## config.mk

```make
export PLATFORM = asap7
export DESIGN_NAME = pulse_stretcher
export DESIGN_NICKNAME = d
export VERILOG_FILES = /design/src/rtl/pulse_stretcher_pkg.sv /design/src/rtl/pulse_stretcher_channel.sv /design/src/rtl/pulse_stretcher.sv
export SDC_FILE = /design/constraint.sdc
export NUM_CORES = 1
export LEC_CHECK = 0
export BUFFER_PORTS_ARGS = -buffer_cell BUFx2_ASAP7_75t_R
export CELL_PAD_IN_SITES_DETAIL_PLACEMENT = 1
export CELL_PAD_IN_SITES_GLOBAL_PLACEMENT = 2
export CORE_AREA = 1 1 5.1 5.3
export CORNER = TC
export DETAILED_ROUTE_END_ITERATION = 8
export DIE_AREA = 0 0 6.1 6.3
export GPL_TIMING_DRIVEN = 0
export PLACE_DENSITY = 0.41
export SLEW_MARGIN = 15
export SYNTH_ARGS = -nofsm -noshare
export SYNTH_HDL_FRONTEND = slang
export SYNTH_HIERARCHICAL = 1
export SYNTH_MINIMUM_KEEP_SIZE = 0
export SYNTH_SLANG_ARGS = --single-unit
export TNS_END_PERCENT = 100
```

## constraint.sdc

```tcl
# times in ps, capacitances in fF
create_clock -name clk -period 150 [get_ports clk]
set_input_delay 7.5 -clock clk [delete_from_list [all_inputs] [get_ports clk]]
set_output_delay 7.5 -clock clk [all_outputs]
set_load 0.5 [all_outputs]
```

## src/rtl/pulse_stretcher_pkg.sv

```systemverilog
// ============================================================================
//  Module      : pulse_stretcher_pkg
//  Description : Channel state encoding for the pulse stretcher.
//  Revision    : 1.0 - initial release
// ============================================================================
`default_nettype none

package pulse_stretcher_pkg;

   typedef enum logic {
      ST_IDLE   = 1'b0,
      ST_ACTIVE = 1'b1
   } chan_state_e;

endpackage : pulse_stretcher_pkg

`default_nettype wire

```

## src/rtl/pulse_stretcher_channel.sv

```systemverilog
// ============================================================================
//  Module      : pulse_stretcher_channel
//  Description : One stretcher channel: down-counter, level and done registers.
//  Revision    : 1.0 - initial release
// ============================================================================
`default_nettype none

module pulse_stretcher_channel
   import pulse_stretcher_pkg::*;
#(
   parameter int PULSE_CYCLES = 4,
   parameter bit RETRIGGER    = 1'b1
) (
   input  logic clk,
   input  logic rst,
   input  logic pulse_in,
   output logic level_out,
   output logic done_pulse
);

   localparam int               CNT_W  = $clog2(PULSE_CYCLES + 1);
   localparam logic [CNT_W-1:0] c_LOAD = CNT_W'(PULSE_CYCLES);
   localparam logic [CNT_W-1:0] c_ONE  = CNT_W'(1);
   localparam logic [CNT_W-1:0] c_ZERO = '0;

   generate
      if (PULSE_CYCLES < 1) begin : g_bad_pulse_cycles
         $error("pulse_stretcher_channel: PULSE_CYCLES must be >= 1");
      end
   endgenerate

   logic [CNT_W-1:0] r_cnt;
   logic [CNT_W-1:0] w_cnt_nxt;
   logic             w_level_nxt;
   logic             r_level;
   logic             r_done;
   chan_state_e      w_state;

   assign w_state = (r_cnt != c_ZERO) ? ST_ACTIVE : ST_IDLE;

   always_comb begin
      w_cnt_nxt = r_cnt;
      case (w_state)
         ST_IDLE: begin
            if (pulse_in) w_cnt_nxt = c_LOAD;
         end
         ST_ACTIVE: begin
            if (pulse_in && RETRIGGER) w_cnt_nxt = c_LOAD;
            else                       w_cnt_nxt = r_cnt - c_ONE;
         end
         default: w_cnt_nxt = c_ZERO;
      endcase
   end

   assign w_level_nxt = (w_cnt_nxt != c_ZERO);

   // Level mirrors the next count so the output rises on the trigger edge itself.
   always_ff @(posedge clk) begin
      if (rst) begin
         r_cnt   <= c_ZERO;
         r_level <= 1'b0;
         r_done  <= 1'b0;
      end else begin
         r_cnt   <= w_cnt_nxt;
         r_level <= w_level_nxt;
         r_done  <= r_level & ~w_level_nxt;
      end
   end

   assign level_out  = r_level;
   assign done_pulse = r_done;

endmodule : pulse_stretcher_channel

`default_nettype wire

```

## src/rtl/pulse_stretcher.sv

```systemverilog
// ============================================================================
//  Module      : pulse_stretcher
//  Description : WIDTH independent pulse-to-level stretchers with done strobes.
//  Revision    : 1.0 - initial release
// ============================================================================
`default_nettype none

module pulse_stretcher
   import pulse_stretcher_pkg::*;
#(
   parameter int WIDTH        = 1,
   parameter int PULSE_CYCLES = 4,
   parameter bit RETRIGGER    = 1'b1
) (
   input  logic             clk,
   input  logic             rst,
   input  logic [WIDTH-1:0] pulse_in,
   output logic [WIDTH-1:0] level_out,
   output logic [WIDTH-1:0] done_pulse
);

   generate
      for (genvar gi = 0; gi < WIDTH; gi++) begin : g_chan
         pulse_stretcher_channel #(
            .PULSE_CYCLES (PULSE_CYCLES),
            .RETRIGGER    (RETRIGGER)
         ) u_chan (
            .clk        (clk),
            .rst        (rst),
            .pulse_in   (pulse_in[gi]),
            .level_out  (level_out[gi]),
            .done_pulse (done_pulse[gi])
         );
      end
   endgenerate

endmodule : pulse_stretcher

`default_nettype wire

```

# Word level (Yosys, flattened, before mapping)

Index checks and enable logic that the tools add are counted.

Add/sub/neg operators: 1
Bitwise gates (word level): 3
Reduce and logical (&&, ||, !) cells: 2
Mux-type cells: 4

Operators with widths:

| kind                  | count |
|---|---|
| $mux W3               | 2 |
| $pmux W3 S2           | 1 |
| $reduce_bool A3 Y1    | 2 |
| $sub A3 B1 Y3 const B | 1 |
| $not A1 Y1            | 2 |
| $and A1 B1 Y1         | 1 |
| $mux W1               | 1 |

Output and inout bits: 2
Input port bits: 3
Word-level logic and storage cells: 13
Register bits after elaboration: 5

# Longest topological paths before layout

Gate-level depths: netlist of run 1.

Depth after elaboration: 7
Depth in mapped cells: 3
Mapped depth without buffers: 3

# Worst setup path after synthesis of run 1

No wires, ideal clock.

Path kind: register -> register
From: register g_chan[0].u_chan.r_cnt[2]
To: register g_chan[0].u_chan.r_cnt[1]
Path buffers: 0
Stages on the path, launching flop included: 4
Required time: 132.5 ps
Arrival: 117.3 ps
Setup slack: 15.2 ps
Path through: DFFHQNx1 > INVx2 > AND3x1 > OA21x2

Longest elaborated chain between the ends: 4

RTL lines:

| element                | RTL line                      | RTL |
|---|---|---|
| from (decl)            | pulse_stretcher_channel.sv:32 | `logic [CNT_W-1:0] r_cnt;` |
| from (signal assigned) | pulse_stretcher_channel.sv:60 | `r_cnt <= c_ZERO;` |
| from (signal assigned) | pulse_stretcher_channel.sv:64 | `r_cnt <= w_cnt_nxt;` |
| $reduce_bool A3 Y1 (*) | pulse_stretcher_channel.sv:39 | `assign w_state = (r_cnt != c_ZERO) ? ST_ACTIVE : ST_IDLE;` |
| $mux W1 (*)            | pulse_stretcher_channel.sv:39 |  |
| $not A1 Y1             | pulse_stretcher_channel.sv:43 | `case (w_state)` |
| $pmux W3 S2 (*)        | pulse_stretcher_channel.sv:43 |  |

Mark *: on every way between the ends. The rest lies on a longest branch, timed or not.
A chain may end at the register's enable or synchronous reset.

# Final worst setup path of run 1

Ends and elaborated chain as after synthesis.

==> impl_summary.log, run 1 <==
[metrics] total global routing track utilization: under 10%
[metrics] top-level I/O count: 5
[metrics] critical path peak fanout: 4
[metrics] Hold WC Path Type: primary input to register
[metrics] status: completed
[metrics] post-synthesis average cell area: 0.139 um^2
[metrics] horizontal extent of the die: about 6 um
[metrics] main combinational cell family by area after synthesis: simple AND/OR/NAND/NOR gates
[metrics] die span in y: around 6.3 um
[metrics] arithmetic-cell share of the synthesized area counting full adders, half adders and majority gates: 0%
[metrics] number of design rule violations left after detail routing: 0
[metrics] share of layout cells above drive strength 1: 55.2%
[metrics] clock latency at the later pin of the worst-skew pair: between 30 and 40 ps
[metrics] proportion of synthesized chip area in sequential cells: between 50% and 60%
[metrics] area used by sequential logic in the layout: about 1.5 um^2
[metrics] Detailed Route WL: around 38 um
[metrics] TNS Setup: 0 ps
[metrics] post-route core utilization: about a quarter
[metrics] RSZ-0062 raised after global routing: false
[metrics] total CTS buffers: 3
[metrics] flop and latch count out of synthesis: 5
[metrics] arrival time worst endpoint: 160 ps
[metrics] Netlist Area Pre-Place: about 2.6 um^2
[metrics] clock slew at the register clock pins of the worst setup and hold paths: 12 ps
[metrics] total power per unit cell area: around 22000 nW/um^2
[metrics] final hold viol count: 0
[metrics] simple-gate share of the synthesized area: 21.0%
[metrics] highest clock rate: roughly 7300 MHz
[metrics] fraction of the cycle the final worst path needs: between 90% and 100%
[metrics] fill count: 93
[metrics] TritonCTS clock tree: done
[metrics] estimated wirelength of the detail-placed design: ~34 um
[metrics] overall power after layout: around 93 uW
[metrics] Critical Path Start Type: register
[metrics] global route overflow: 0
[metrics] Syn Nets: 22
[metrics] number of max-cap violations: 0
[metrics] final number of setup-violating endpoints: 0
[metrics] element type at the critical path end: register
[metrics] number of sinks driven by the clock tree: 5
[metrics] Gate Count Post-Synth: 19
[metrics] routed wirelength normalized by instance count: approximately 0.64 um
[metrics] iteration-0 DRC count of the detailed router: 2
[metrics] distinct cell type count after synthesis: 9
[metrics] Pleak: slightly below 0.003 uW
[metrics] global-route wire length before repair: between 60 and 70 um
[metrics] synthesized-area fraction occupied by ao, oa, aoi and oai cells: 16.0%
[metrics] Post-CTS Resized: 0
[metrics] library cell contributing the largest single delay on the critical path: DFFHQNx1_ASAP7_75t_R
[metrics] Max VDD drop: approximately 3.2 mV
[metrics] commonest cells after routing, fill and taps aside: BUFx2_ASAP7_75t_R (10), DFFHQNx1_ASAP7_75t_R (5), OA21x2_ASAP7_75t_R (3)
[metrics] type of the worst setup path: register to register
[metrics] worst max-slew margin expressed relative to the limit: a little over four fifths
[metrics] synthesized-area fraction occupied by xor and xnor cells: 0%
[metrics] Critical Path Max Stage Delay: roughly 66 ps
[metrics] Worst Path Required: ~170 ps
[metrics] cell at the root of the clock tree: BUFx2_ASAP7_75t_R
[metrics] Max Root-Sink Buffers: 2
[metrics] number of vias per cell: between 2 and 3
[metrics] final period demand of the worst path: 136 ps
[metrics] total number of vias: 173
[metrics] ordered cell list for the critical path: INVx2, AND3x1, OA21x2
[metrics] Clock Skews: approximately 1.4 ps
[metrics] area of the die: 38.4 um^2
[metrics] count of nets left with antenna violations after detail routing: 0
[metrics] Core Region: 16.4 um^2
[metrics] # port buffers: 4
[metrics] starting utilization of the core area: between 10% and 20%
[metrics] standard-cell row count: 15
[metrics] count of inserted antenna diode cells: 0
[metrics] routability-driven placement congestion ratio: 0.457
[metrics] pin count of the biggest net entering global routing: 6
[metrics] measured slew at the worst slew-check pin: 52.5 ps
[metrics] Final Net Count: 33
[metrics] count of yosys warnings during synthesis: 33
[metrics] drt first pass iters: 2
[metrics] most common cell after layout, fill and taps aside: BUFx2_ASAP7_75t_R
[metrics] Slew Viols, Final: 0
[metrics] number of global-route vias before repair: ~180
[metrics] multi-input logic area: 0.977 um^2
[metrics] maximum level of the CTS H-tree: 1
[metrics] area overhead of the layout relative to synthesis: 60.8%
worst max-delay path, delay by kind of cell (launching register included):
| kind | cells | cell delay [ps] |
|---|---|---|
| AOI/OAI and AO/OA | 1 | 22 |
| buffers and inverters | 1 | 12 |
| DFF | 1 | 66 |
| and+or+nand+nor | 1 | 24 |
flip-flops by register name, summed over array words and instances, names as in the netlist:
register and flops:
g_chan.u_chan/done_pulse 1, g_chan.u_chan/level_out 1, g_chan.u_chan/r_cnt 3
final timing paths:
kind / startpoint / to / slack (ps) / depth (start not counted)
worst min-delay path: rst / g_chan[0].u_chan/r_cnt[2] / 14 / 4
worst max register to register: g_chan[0].u_chan/r_cnt[2] / g_chan[0].u_chan/r_cnt[1] / 14 / 3
worst max-delay path: g_chan[0].u_chan/r_cnt[2] / g_chan[0].u_chan/r_cnt[1] / 14 / 3
worst min register to register: g_chan[0].u_chan/level_out / g_chan[0].u_chan/done_pulse / 61 / 2
Yosys cell counts:
master	count	area, um^2
OA21x2_ASAP7_75t_R	3	0.306
INVx1_ASAP7_75t_R	2	0.0875
AND4x2_ASAP7_75t_R	1	0.117
NOR2x1_ASAP7_75t_R	2	0.175
DFFHQNx1_ASAP7_75t_R	5	1.46
AOI21x1_ASAP7_75t_R	1	0.117
INVx2_ASAP7_75t_R	2	0.117
AND3x1_ASAP7_75t_R	2	0.175
NAND2x1_ASAP7_75t_R	1	0.0875
report_power, final:
part	switching [uW]	internal (uW)
Combinational	3.07	4.64
Clock	15.3	26.6
Sequential	1.88	41.6
cells by family after synthesis:
group | count (synthesis)
compound gates | 4
buf+inv | 4
flops | 5
simple gates | 6
repair_timing:
item,4_1_cts,5_1_grt
endpoints found under the hold margin,2,1
setup buffers,0,0
hold buffers,1,1
setup endpoints to repair,0,0
through the flow:
| step | worst slack (ps) | hold WS, ps | cell area [um^2] | cells |
|---|---|---|---|---|
| 6_report | 13.6 | 14.2 | 4.24 | 59 |
| 5_1_grt | 9.56 | 13.9 | 4.24 | 59 |
| 4_1_cts | 12.8 | 0.530 | 4.17 | 58 |
| 3_5_place_dp | 11.0 | 37.3 | 3.81 | 53 |
| 3_3_place_gp | 12.0 | 36.7 | 3.81 | 53 |
| 2_1_floorplan | 15.2 | 18.0 | 2.64 | 19 |
final cells by class:
cell class | count | share of cell area, %
clock buffer | 4 | 6.87
multi-input combinational | 10 | 23.0
timing repair buffer | 6 | 10.3
tap | 30 | 20.6
sequential | 5 | 34.4
inverter | 4 | 4.81
layer usage:
| layer | track usage (%) | vias to the layer above | routed length, um |
|---|---|---|---|
| M1 | - | 80 | - |
| M2 | 2.25 | 86 | 14 |
| M3 | 2.52 | 7 | 16 |
| M4 | 2.41 | 0 | 6 |
| M5 | 0.653 | 0 | 0 |
| M6 | 0 | 0 | 0 |
| M7 | 0 | - | 0 |
Power figures use the tool's default switching activity.
==> run 2: changes to the inputs <==
--- a/config.mk
+++ b/config.mk
@@ -17,7 +17,5 @@
 export SLEW_MARGIN = 15
 export SYNTH_ARGS = -nofsm -noshare
 export SYNTH_HDL_FRONTEND = slang
-export SYNTH_HIERARCHICAL = 1
-export SYNTH_MINIMUM_KEEP_SIZE = 0
 export SYNTH_SLANG_ARGS = --single-unit
 export TNS_END_PERCENT = 100
==> run 2 against run 1 <==
Register-to-register slack worse by 2 ps. Global-route usage up 0.36 points. Maximum frequency down 1.1%. Die area did not move. Worst hold slack lost 0.38 ps. Wire length grew 18%. Setup slack worse by 1.6 ps. Sequential share of layout area decreased by 0.58 points. Clock power rose by 1%. Synthesized area unchanged. Sequential cell count is the same. Critical path depth did not move. Critical path type unchanged.
==> impl_summary.log, run 2 <==
[metrics] measured slew at the worst slew-check pin: 53.7 ps (+1.21 ps)
[metrics] type of the worst setup path: register to register
[metrics] fill count: 96 (+3.2%)
[metrics] proportion of synthesized chip area in sequential cells: 55.2% (unchanged)
[metrics] cell depth of the worst min-delay path: 4 (unchanged)
[metrics] Critical Path Start Type: register
[metrics] element type at the critical path end: register
[metrics] start point of the worst hold path: rst
[metrics] Post-CTS Resized: 0 (unchanged)
[metrics] pin count of the biggest net entering global routing: 6 (unchanged)
[metrics] Largest register FFs: 3 (unchanged)
[metrics] starting utilization of the core area: 16.1% (unchanged)
[metrics] commonest cells after routing, fill and taps aside: BUFx2_ASAP7_75t_R (11), DFFHQNx1_ASAP7_75t_R (5), OA21x2_ASAP7_75t_R (3)
[metrics] Comb pwr share: 8.7% (+0.4 points)
[metrics] area of the die: 38.4 um^2 (unchanged)
[metrics] top-level I/O count: 5 (unchanged)
[metrics] RSZ-0062 raised after global routing: false
[metrics] worst-case setup slack after placement: 9.21 ps (-1.81 ps)
[metrics] routability-driven placement congestion ratio: 0.457 (unchanged)
[metrics] die span in y: 6.30 um (unchanged)
[metrics] switching power of the nets: 20.9 uW (+3.6%)
[metrics] total CTS buffers: 3 (unchanged)
[metrics] horizontal extent of the die: 6.10 um (unchanged)
[metrics] Core Region: 16.4 um^2 (unchanged)
[metrics] worst max-slew margin expressed relative to the limit: 83.2% (-0.38 points)
[metrics] final period demand of the worst path: 138 ps (+1.55 ps)
[metrics] setup slack after layout: 12.0 ps (-1.55 ps)
[metrics] Internal Power: 73.2 uW (+0.46%)
[metrics] proportion of register bits with asynchronous set or reset after synthesis: 0% (unchanged)
[metrics] cell at the root of the clock tree: BUFx2_ASAP7_75t_R
[metrics] iteration-0 DRC count of the detailed router: 0 (-2)
[metrics] Clock Skews: 1.59 ps (+0.163 ps)
[metrics] overall power after layout: 94.2 uW (+1.1%)
[metrics] # port buffers: 4 (unchanged)
[metrics] Syn Nets: 22 (unchanged)
[metrics] final hold viol count: 0 (unchanged)
[metrics] cell count of the worst reg-to-reg path: 3 (unchanged)
[metrics] Max VDD drop: 2.89 mV (-11%)
[metrics] distinct cell type count after synthesis: 9 (unchanged)
[metrics] Netlist Area Pre-Place: 2.64 um^2 (unchanged)
[metrics] clock slew at the register clock pins of the worst setup and hold paths: 12 ps (about the same)
[metrics] total global routing track utilization: 1.90% (+0.36 points)
[metrics] maximum level of the CTS H-tree: 1 (unchanged)
[metrics] count of inserted antenna diode cells: 0 (unchanged)
[metrics] Max Root-Sink Buffers: 2 (unchanged)
[metrics] total power per unit cell area: 21800 nW/um^2 (-0.58%)
[metrics] commonest cells in the netlist: DFFHQNx1_ASAP7_75t_R (5), OA21x2_ASAP7_75t_R (3)
[metrics] fraction of the cycle the final worst path needs: 92.0% (+1.0 points)
[metrics] global-route wire length before repair: 80 um (+25%)
[metrics] reg-to-reg critical path startpoint: g_chan[0].u_chan.r_cnt[2]
[metrics] post-synthesis average cell area: 0.139 um^2 (unchanged)
[metrics] count of nets left with antenna violations after detail routing: 0 (unchanged)
[metrics] area overhead of the layout relative to synthesis: 63.5%
[metrics] register with the most flip-flops: g_chan.u_chan.r_cnt
[metrics] drt first pass iters: 1 (-1)
[metrics] Worst Hold Path EP: g_chan[0].u_chan.level_out
[metrics] number of design rule violations left after detail routing: 0 (unchanged)
[metrics] number of vias per cell: 3.08 (+5.2%)
[metrics] worst reg2reg endpoint: g_chan[0].u_chan.r_cnt[2]
[metrics] final number of setup-violating endpoints: 0 (unchanged)
[metrics] global route overflow: 0 (unchanged)
[metrics] power share of the sequential group: 46.2% (-0.5 points)
[metrics] most frequently used cell type in the post-synthesis netlist: DFFHQNx1_ASAP7_75t_R
[metrics] estimated wirelength of the detail-placed design: 34 um (+1.5%)
[metrics] standard-cell row count: 15 (unchanged)
[metrics] Register-to-Register Setup Slack: 12 ps (-2 ps)
[metrics] Gate Count Post-Synth: 19 (unchanged)
[metrics] number of sinks driven by the clock tree: 5 (unchanged)
[metrics] arrival time worst endpoint: 164 ps (+4 ps)
[metrics] Net Sw Frac: 22.2% (+0.52 points)
[metrics] number of max-cap violations: 0 (unchanged)
[metrics] clock latency at the later pin of the worst-skew pair: 35 ps (about the same)
[metrics] critical path peak fanout: 4 (unchanged)
[metrics] highest clock rate: 7250 MHz (-1.1%)
[metrics] number of global-route vias before repair: 220 (+21%)
[metrics] total number of vias: 185 (+6.9%)
[metrics] cell taking the most area after synthesis: DFFHQNx1_ASAP7_75t_R
[metrics] Worst Path Required: 176 ps (+2 ps)
[metrics] number of placed instances, taps included: 53 (unchanged)
[metrics] TritonCTS clock tree: done
[metrics] share of layout cells above drive strength 1: 56.7% (+1.5 points)
[metrics] routed wirelength normalized by instance count: 0.750 um (+16%)
[metrics] portion of total power attributed to the clock network: 45.1% (about the same)
[metrics] largest cells by area after synthesis: DFFHQNx1_ASAP7_75t_R (55%), OA21x2_ASAP7_75t_R (12%), AND3x1_ASAP7_75t_R (6.6%)
[metrics] Slew Viols, Final: 0 (unchanged)
[metrics] Hold WC Path Type: primary input to register
[metrics] Pleak: 0.00297 uW (+2.7%)
[metrics] Yosys top cell area share: 55.2% (unchanged)
[metrics] most common cell after layout, fill and taps aside: BUFx2_ASAP7_75t_R
[metrics] ys flop type: DFFHQNx1_ASAP7_75t_R
[metrics] final instance count without filler cells: 60 (+1.7%)
[metrics] TNS Setup: 0 ps (unchanged)
[metrics] Detailed Route WL: 45 um (+18%)
[metrics] flop and latch count out of synthesis: 5 (unchanged)
[metrics] count of yosys warnings during synthesis: 1 (-97%)
[metrics] status: completed
[metrics] Final Net Count: 34 (+3.0%)
==> run 2: repair_timing <==
action | 4_1_cts | 5_1_grt
setup buffers | 0 | 0
hold endpoints to repair | 2 | 0
hold buffers | 3 | 0
==> run 2: metal layers <==
metal	vias up	routed length [um]	GRT usage [%]
M6	0	0	0
M2	86	16	2.86
M4	6	6	1.95
M1	83	-	-
M7	-	0	0
M3	10	18	2.93
M5	0	3	1.96
==> run 2: final cells by class <==
| class | count | area, um^2 | area share, % |
|---|---|---|---|
| well taps | 30 | 0.875 | 20.3 |
| clock buffers | 4 | 0.292 | 6.76 |
| flip-flops and latches | 5 | 1.46 | 33.8 |
| inverters | 4 | 0.204 | 4.73 |
| multi-input cells | 10 | 0.977 | 22.6 |
| repair buffers | 7 | 0.510 | 11.8 |
==> run 2: power by group through the flow <==
stage,Sequential [uW],Clock [uW],Combinational (uW)
final,43.5,42.5,8.18
after global routing,43.6,45.2,8.69
after CTS,43.5,43.3,8.28
after detailed placement,44.5,0,6.95
after global placement,44.5,0,6.90
after floorplan,44.3,0,4.33
==> run 2: kinds of logic (layout without fill, tap and decap cells) <==
group	count (synthesis)	in the layout	share of synthesized area (%)
flops	5	5	55.2
simple gates	6	6	21.0
buf+inv	4	15	7.73
compound gates	4	4	16.0
==> run 2: per-stage QoR <==
step                      cell area [um^2]  hold slack [ps]  utilization (%)
final                                 4.32             13.8             26.3
after global routing                  4.32             14.6             26.3
after CTS                             4.32             13.4             26.3
after detailed placement              3.81             37.8             23.2
after global placement                3.81             36.7             23.2
after floorplan                       2.64             18.0                -
==> run 2: critical path: stages (launching register included) <==
cell and delay (ps):
DFFHQNx1_ASAP7_75t_R 67, AOI21x1_ASAP7_75t_R 21, OA21x2_ASAP7_75t_R 24, BUFx2_ASAP7_75t_R 17
==> run 2: worst max path at each step <==
stage                                           end  slack [ps]  cells past startpoint                      start
after floorplan           g_chan[0].u_chan.r_cnt[1]          14                      3  g_chan[0].u_chan.r_cnt[2]
after global placement    g_chan[0].u_chan.r_cnt[0]           8                      2  g_chan[0].u_chan.r_cnt[1]
after detailed placement  g_chan[0].u_chan.r_cnt[0]           9                      2  g_chan[0].u_chan.r_cnt[1]
after CTS                 g_chan[0].u_chan.r_cnt[2]          11                      3  g_chan[0].u_chan.r_cnt[1]
after global routing      g_chan[0].u_chan.r_cnt[2]           7                      3  g_chan[0].u_chan.r_cnt[1]
final                     g_chan[0].u_chan.r_cnt[2]          12                      3  g_chan[0].u_chan.r_cnt[2]
==> run 3: changes to the inputs <==
--- a/config.mk
+++ b/config.mk
@@ -10,6 +10,7 @@
 export CELL_PAD_IN_SITES_GLOBAL_PLACEMENT = 2
 export CORE_AREA = 1 1 5.1 5.3
 export CORNER = TC
+export CTS_BUF_LIST = BUFx4_ASAP7_75t_R
 export DETAILED_ROUTE_END_ITERATION = 8
 export DIE_AREA = 0 0 6.1 6.3
 export GPL_TIMING_DRIVEN = 0
==> run 3 against run 2 <==
Cell count did not move. Global-route usage about the same. Utilization grew 0.71 points. Register-to-register slack is essentially flat. Worst hold slack got worse by 8.8 ps. Sequential share of layout area is 0.89 points lower. Combinational power barely moved. Clock power increased by 48%. Via count is 2.2% lower. Power is 22% higher. Die area unchanged. Critical path type unchanged. Critical endpoint unchanged.
==> impl_summary.log, run 3 (same netlist as run 2, synthesis figures left out) <==
[metrics] worst max-slew margin expressed relative to the limit: 82.8% (-0.38 points)
[metrics] TritonCTS clock tree: done
[metrics] pin count of the biggest net entering global routing: 6 (unchanged)
[metrics] total CTS buffers: 3 (unchanged)
[metrics] status: completed
[metrics] TNS Setup: 0 ps (unchanged)
[metrics] commonest cells after routing, fill and taps aside: BUFx2_ASAP7_75t_R (7), DFFHQNx1_ASAP7_75t_R (5), BUFx4_ASAP7_75t_R (4), OA21x2_ASAP7_75t_R (3)
[metrics] most common cell after layout, fill and taps aside: BUFx2_ASAP7_75t_R
[metrics] Worst Path Required: 185 ps (+9 ps)
[metrics] start point of the worst hold path: rst
[metrics] post-route design area: 4.43 um^2 (+2.7%)
[metrics] M4 wire length: 6 um (unchanged)
[metrics] count of inserted antenna diode cells: 0 (unchanged)
[metrics] number of global-route vias before repair: 216 (-1.8%)
[metrics] fraction of the cycle the final worst path needs: 92.4% (+0.37 points)
[metrics] critical path launch point: g_chan[0].u_chan.r_cnt[2]
[metrics] cell at the root of the clock tree: BUFx4_ASAP7_75t_R
[metrics] Post-CTS Resized: 0 (unchanged)
[metrics] global-route wire length before repair: 78 um (-2.5%)
[metrics] DR WL M3: 18 um (unchanged)
[metrics] Slew Viols, Final: 0 (unchanged)
[metrics] top-level I/O count: 5 (unchanged)
[metrics] iteration-0 DRC count of the detailed router: 0 (unchanged)
[metrics] Max Root-Sink Buffers: 2 (unchanged)
[metrics] starting utilization of the core area: 16.1% (unchanged)
[metrics] drt first pass iters: 1 (unchanged)
[metrics] Hold WC Path Type: primary input to register
[metrics] Clock Skews: 0.901 ps (-0.692 ps)
[metrics] area of the die: 38.4 um^2 (unchanged)
[metrics] M2 routed wirelength after detailed routing: 17 um (+6.3%)
[metrics] clock latency at the later pin of the worst-skew pair: 45 ps (+9 ps)
[metrics] reg-to-reg critical path startpoint: g_chan[0].u_chan.r_cnt[2]
[metrics] highest clock rate: 7220 MHz (-0.40%)
[metrics] standard-cell row count: 15 (unchanged)
[metrics] clock slew at the register clock pins of the worst setup and hold paths: 11 ps (about the same)
[metrics] final period demand of the worst path: 139 ps (+0.557 ps)
[metrics] number of design rule violations left after detail routing: 0 (unchanged)
[metrics] post-route core utilization: 27.0% (+0.71 points)
[metrics] register with the most flip-flops: g_chan.u_chan.r_cnt
[metrics] routability-driven placement congestion ratio: 0.457 (unchanged)
[metrics] Pleak: 0.00318 uW (+6.9%)
[metrics] estimated wirelength of the detail-placed design: 34 um (unchanged)
[metrics] horizontal extent of the die: 6.10 um (unchanged)
[metrics] measured slew at the worst slew-check pin: 54.9 ps (+1.21 ps)
[metrics] total power per unit cell area: 25900 nW/um^2 (+19%)
[metrics] number of sinks driven by the clock tree: 5 (unchanged)
[metrics] final hold viol count: 0 (unchanged)
[metrics] critical path peak fanout: 4 (unchanged)
[metrics] global route overflow: 0 (unchanged)
[metrics] routed wirelength normalized by instance count: 0.733 um (-2.2%)
[metrics] # port buffers: 4 (unchanged)
[metrics] number of vias per cell: 3.02 (-2.2%)
[metrics] post-detailed-placement cell area: 3.81 um^2 (unchanged)
[metrics] total global routing track utilization: 1.86% (-0.038 points)
[metrics] share of layout cells above drive strength 1: 56.7% (unchanged)
[metrics] worst hold margin: 4.99 ps (-8.80 ps)
[metrics] element type at the critical path end: register
[metrics] type of the worst setup path: register to register
[metrics] total number of vias: 181 (-2.2%)
[metrics] Critical Path Start Type: register
[metrics] final number of setup-violating endpoints: 0 (unchanged)
[metrics] count of nets left with antenna violations after detail routing: 0 (unchanged)
[metrics] RSZ-0062 raised after global routing: false
[metrics] die span in y: 6.30 um (unchanged)
[metrics] maximum level of the CTS H-tree: 1 (unchanged)
[metrics] arrival time worst endpoint: 174 ps (+10 ps)
[metrics] Detailed Route WL: 44 um (-2.2%)
[metrics] Largest register FFs: 3 (unchanged)
[metrics] Core Region: 16.4 um^2 (unchanged)
[metrics] area overhead of the layout relative to synthesis: 68.0%
[metrics] Final Net Count: 34 (unchanged)
[metrics] Max VDD drop: 3.45 mV (+20%)
[metrics] number of max-cap violations: 0 (unchanged)
==> run 3: changes by cell type in the layout (fill, tap and decap cells not counted) <==
cell	change
BUFx2_ASAP7_75t_R	-4
BUFx4_ASAP7_75t_R	+4
==> run 3: final cells by class <==
| cell class | instances | area [um^2] |
|---|---|---|
| repair buffers | 7 | 0.510 |
| fillers | 93 | 12.0 |
| clock buffers | 4 | 0.408 |
| flip-flops and latches | 5 | 1.46 |
| inverters | 4 | 0.204 |
| multi-input cells | 10 | 0.977 |
| well taps | 30 | 0.875 |
==> run 3: through the flow <==
stage / worst slack, ps / cells / total power (uW)
CTS: 11.8 / 60 / 116
finish: 11.4 / 60 / 115
global route: 7.93 / 60 / 118
detailed placement: 9.21 / 53 / 51.5
global placement: 8.22 / 53 / 51.4
floorplan: 14.4 / 19 / 48.6
==> run 3: timing repair <==
| item | in CTS | in global routing |
|---|---|---|
| setup endpoints to repair | 0 | 0 |
| setup buffers | 0 | 0 |
| hold buffers | 3 | 0 |
| hold endpoints to repair | 4 | 0 |
==> run 3: path summary, 6_finish.rpt <==
check / endpoint / slack, ps / cells past startpoint
hold / removal: g_chan[0].u_chan.level_out / 5 / 4
setup / recovery: g_chan[0].u_chan.r_cnt[2] / 11 / 3
setup reg to reg: g_chan[0].u_chan.r_cnt[2] / 11 / 3
hold reg to reg: g_chan[0].u_chan.done_pulse / 63 / 2
==> run 3: critical path, stage by stage (launching register included) <==
cell and delay (ps):
DFFHQNx1_ASAP7_75t_R 67, AOI21x1_ASAP7_75t_R 21, OA21x2_ASAP7_75t_R 24, BUFx2_ASAP7_75t_R 17
==> run 3: routing by layer <==
metal  global-route usage (%)  share of wire (%)
M2                       2.86                 39
M3                       3.01                 41
M4                       1.95                 14
M5                       1.63                4.5
M6                          0                  0
M7                          0                  0
==> run 3: power by group <==
group          internal (uW)  switching, uW
logic                   4.98           3.20
clock network           47.1           15.8
registers               41.6           1.91
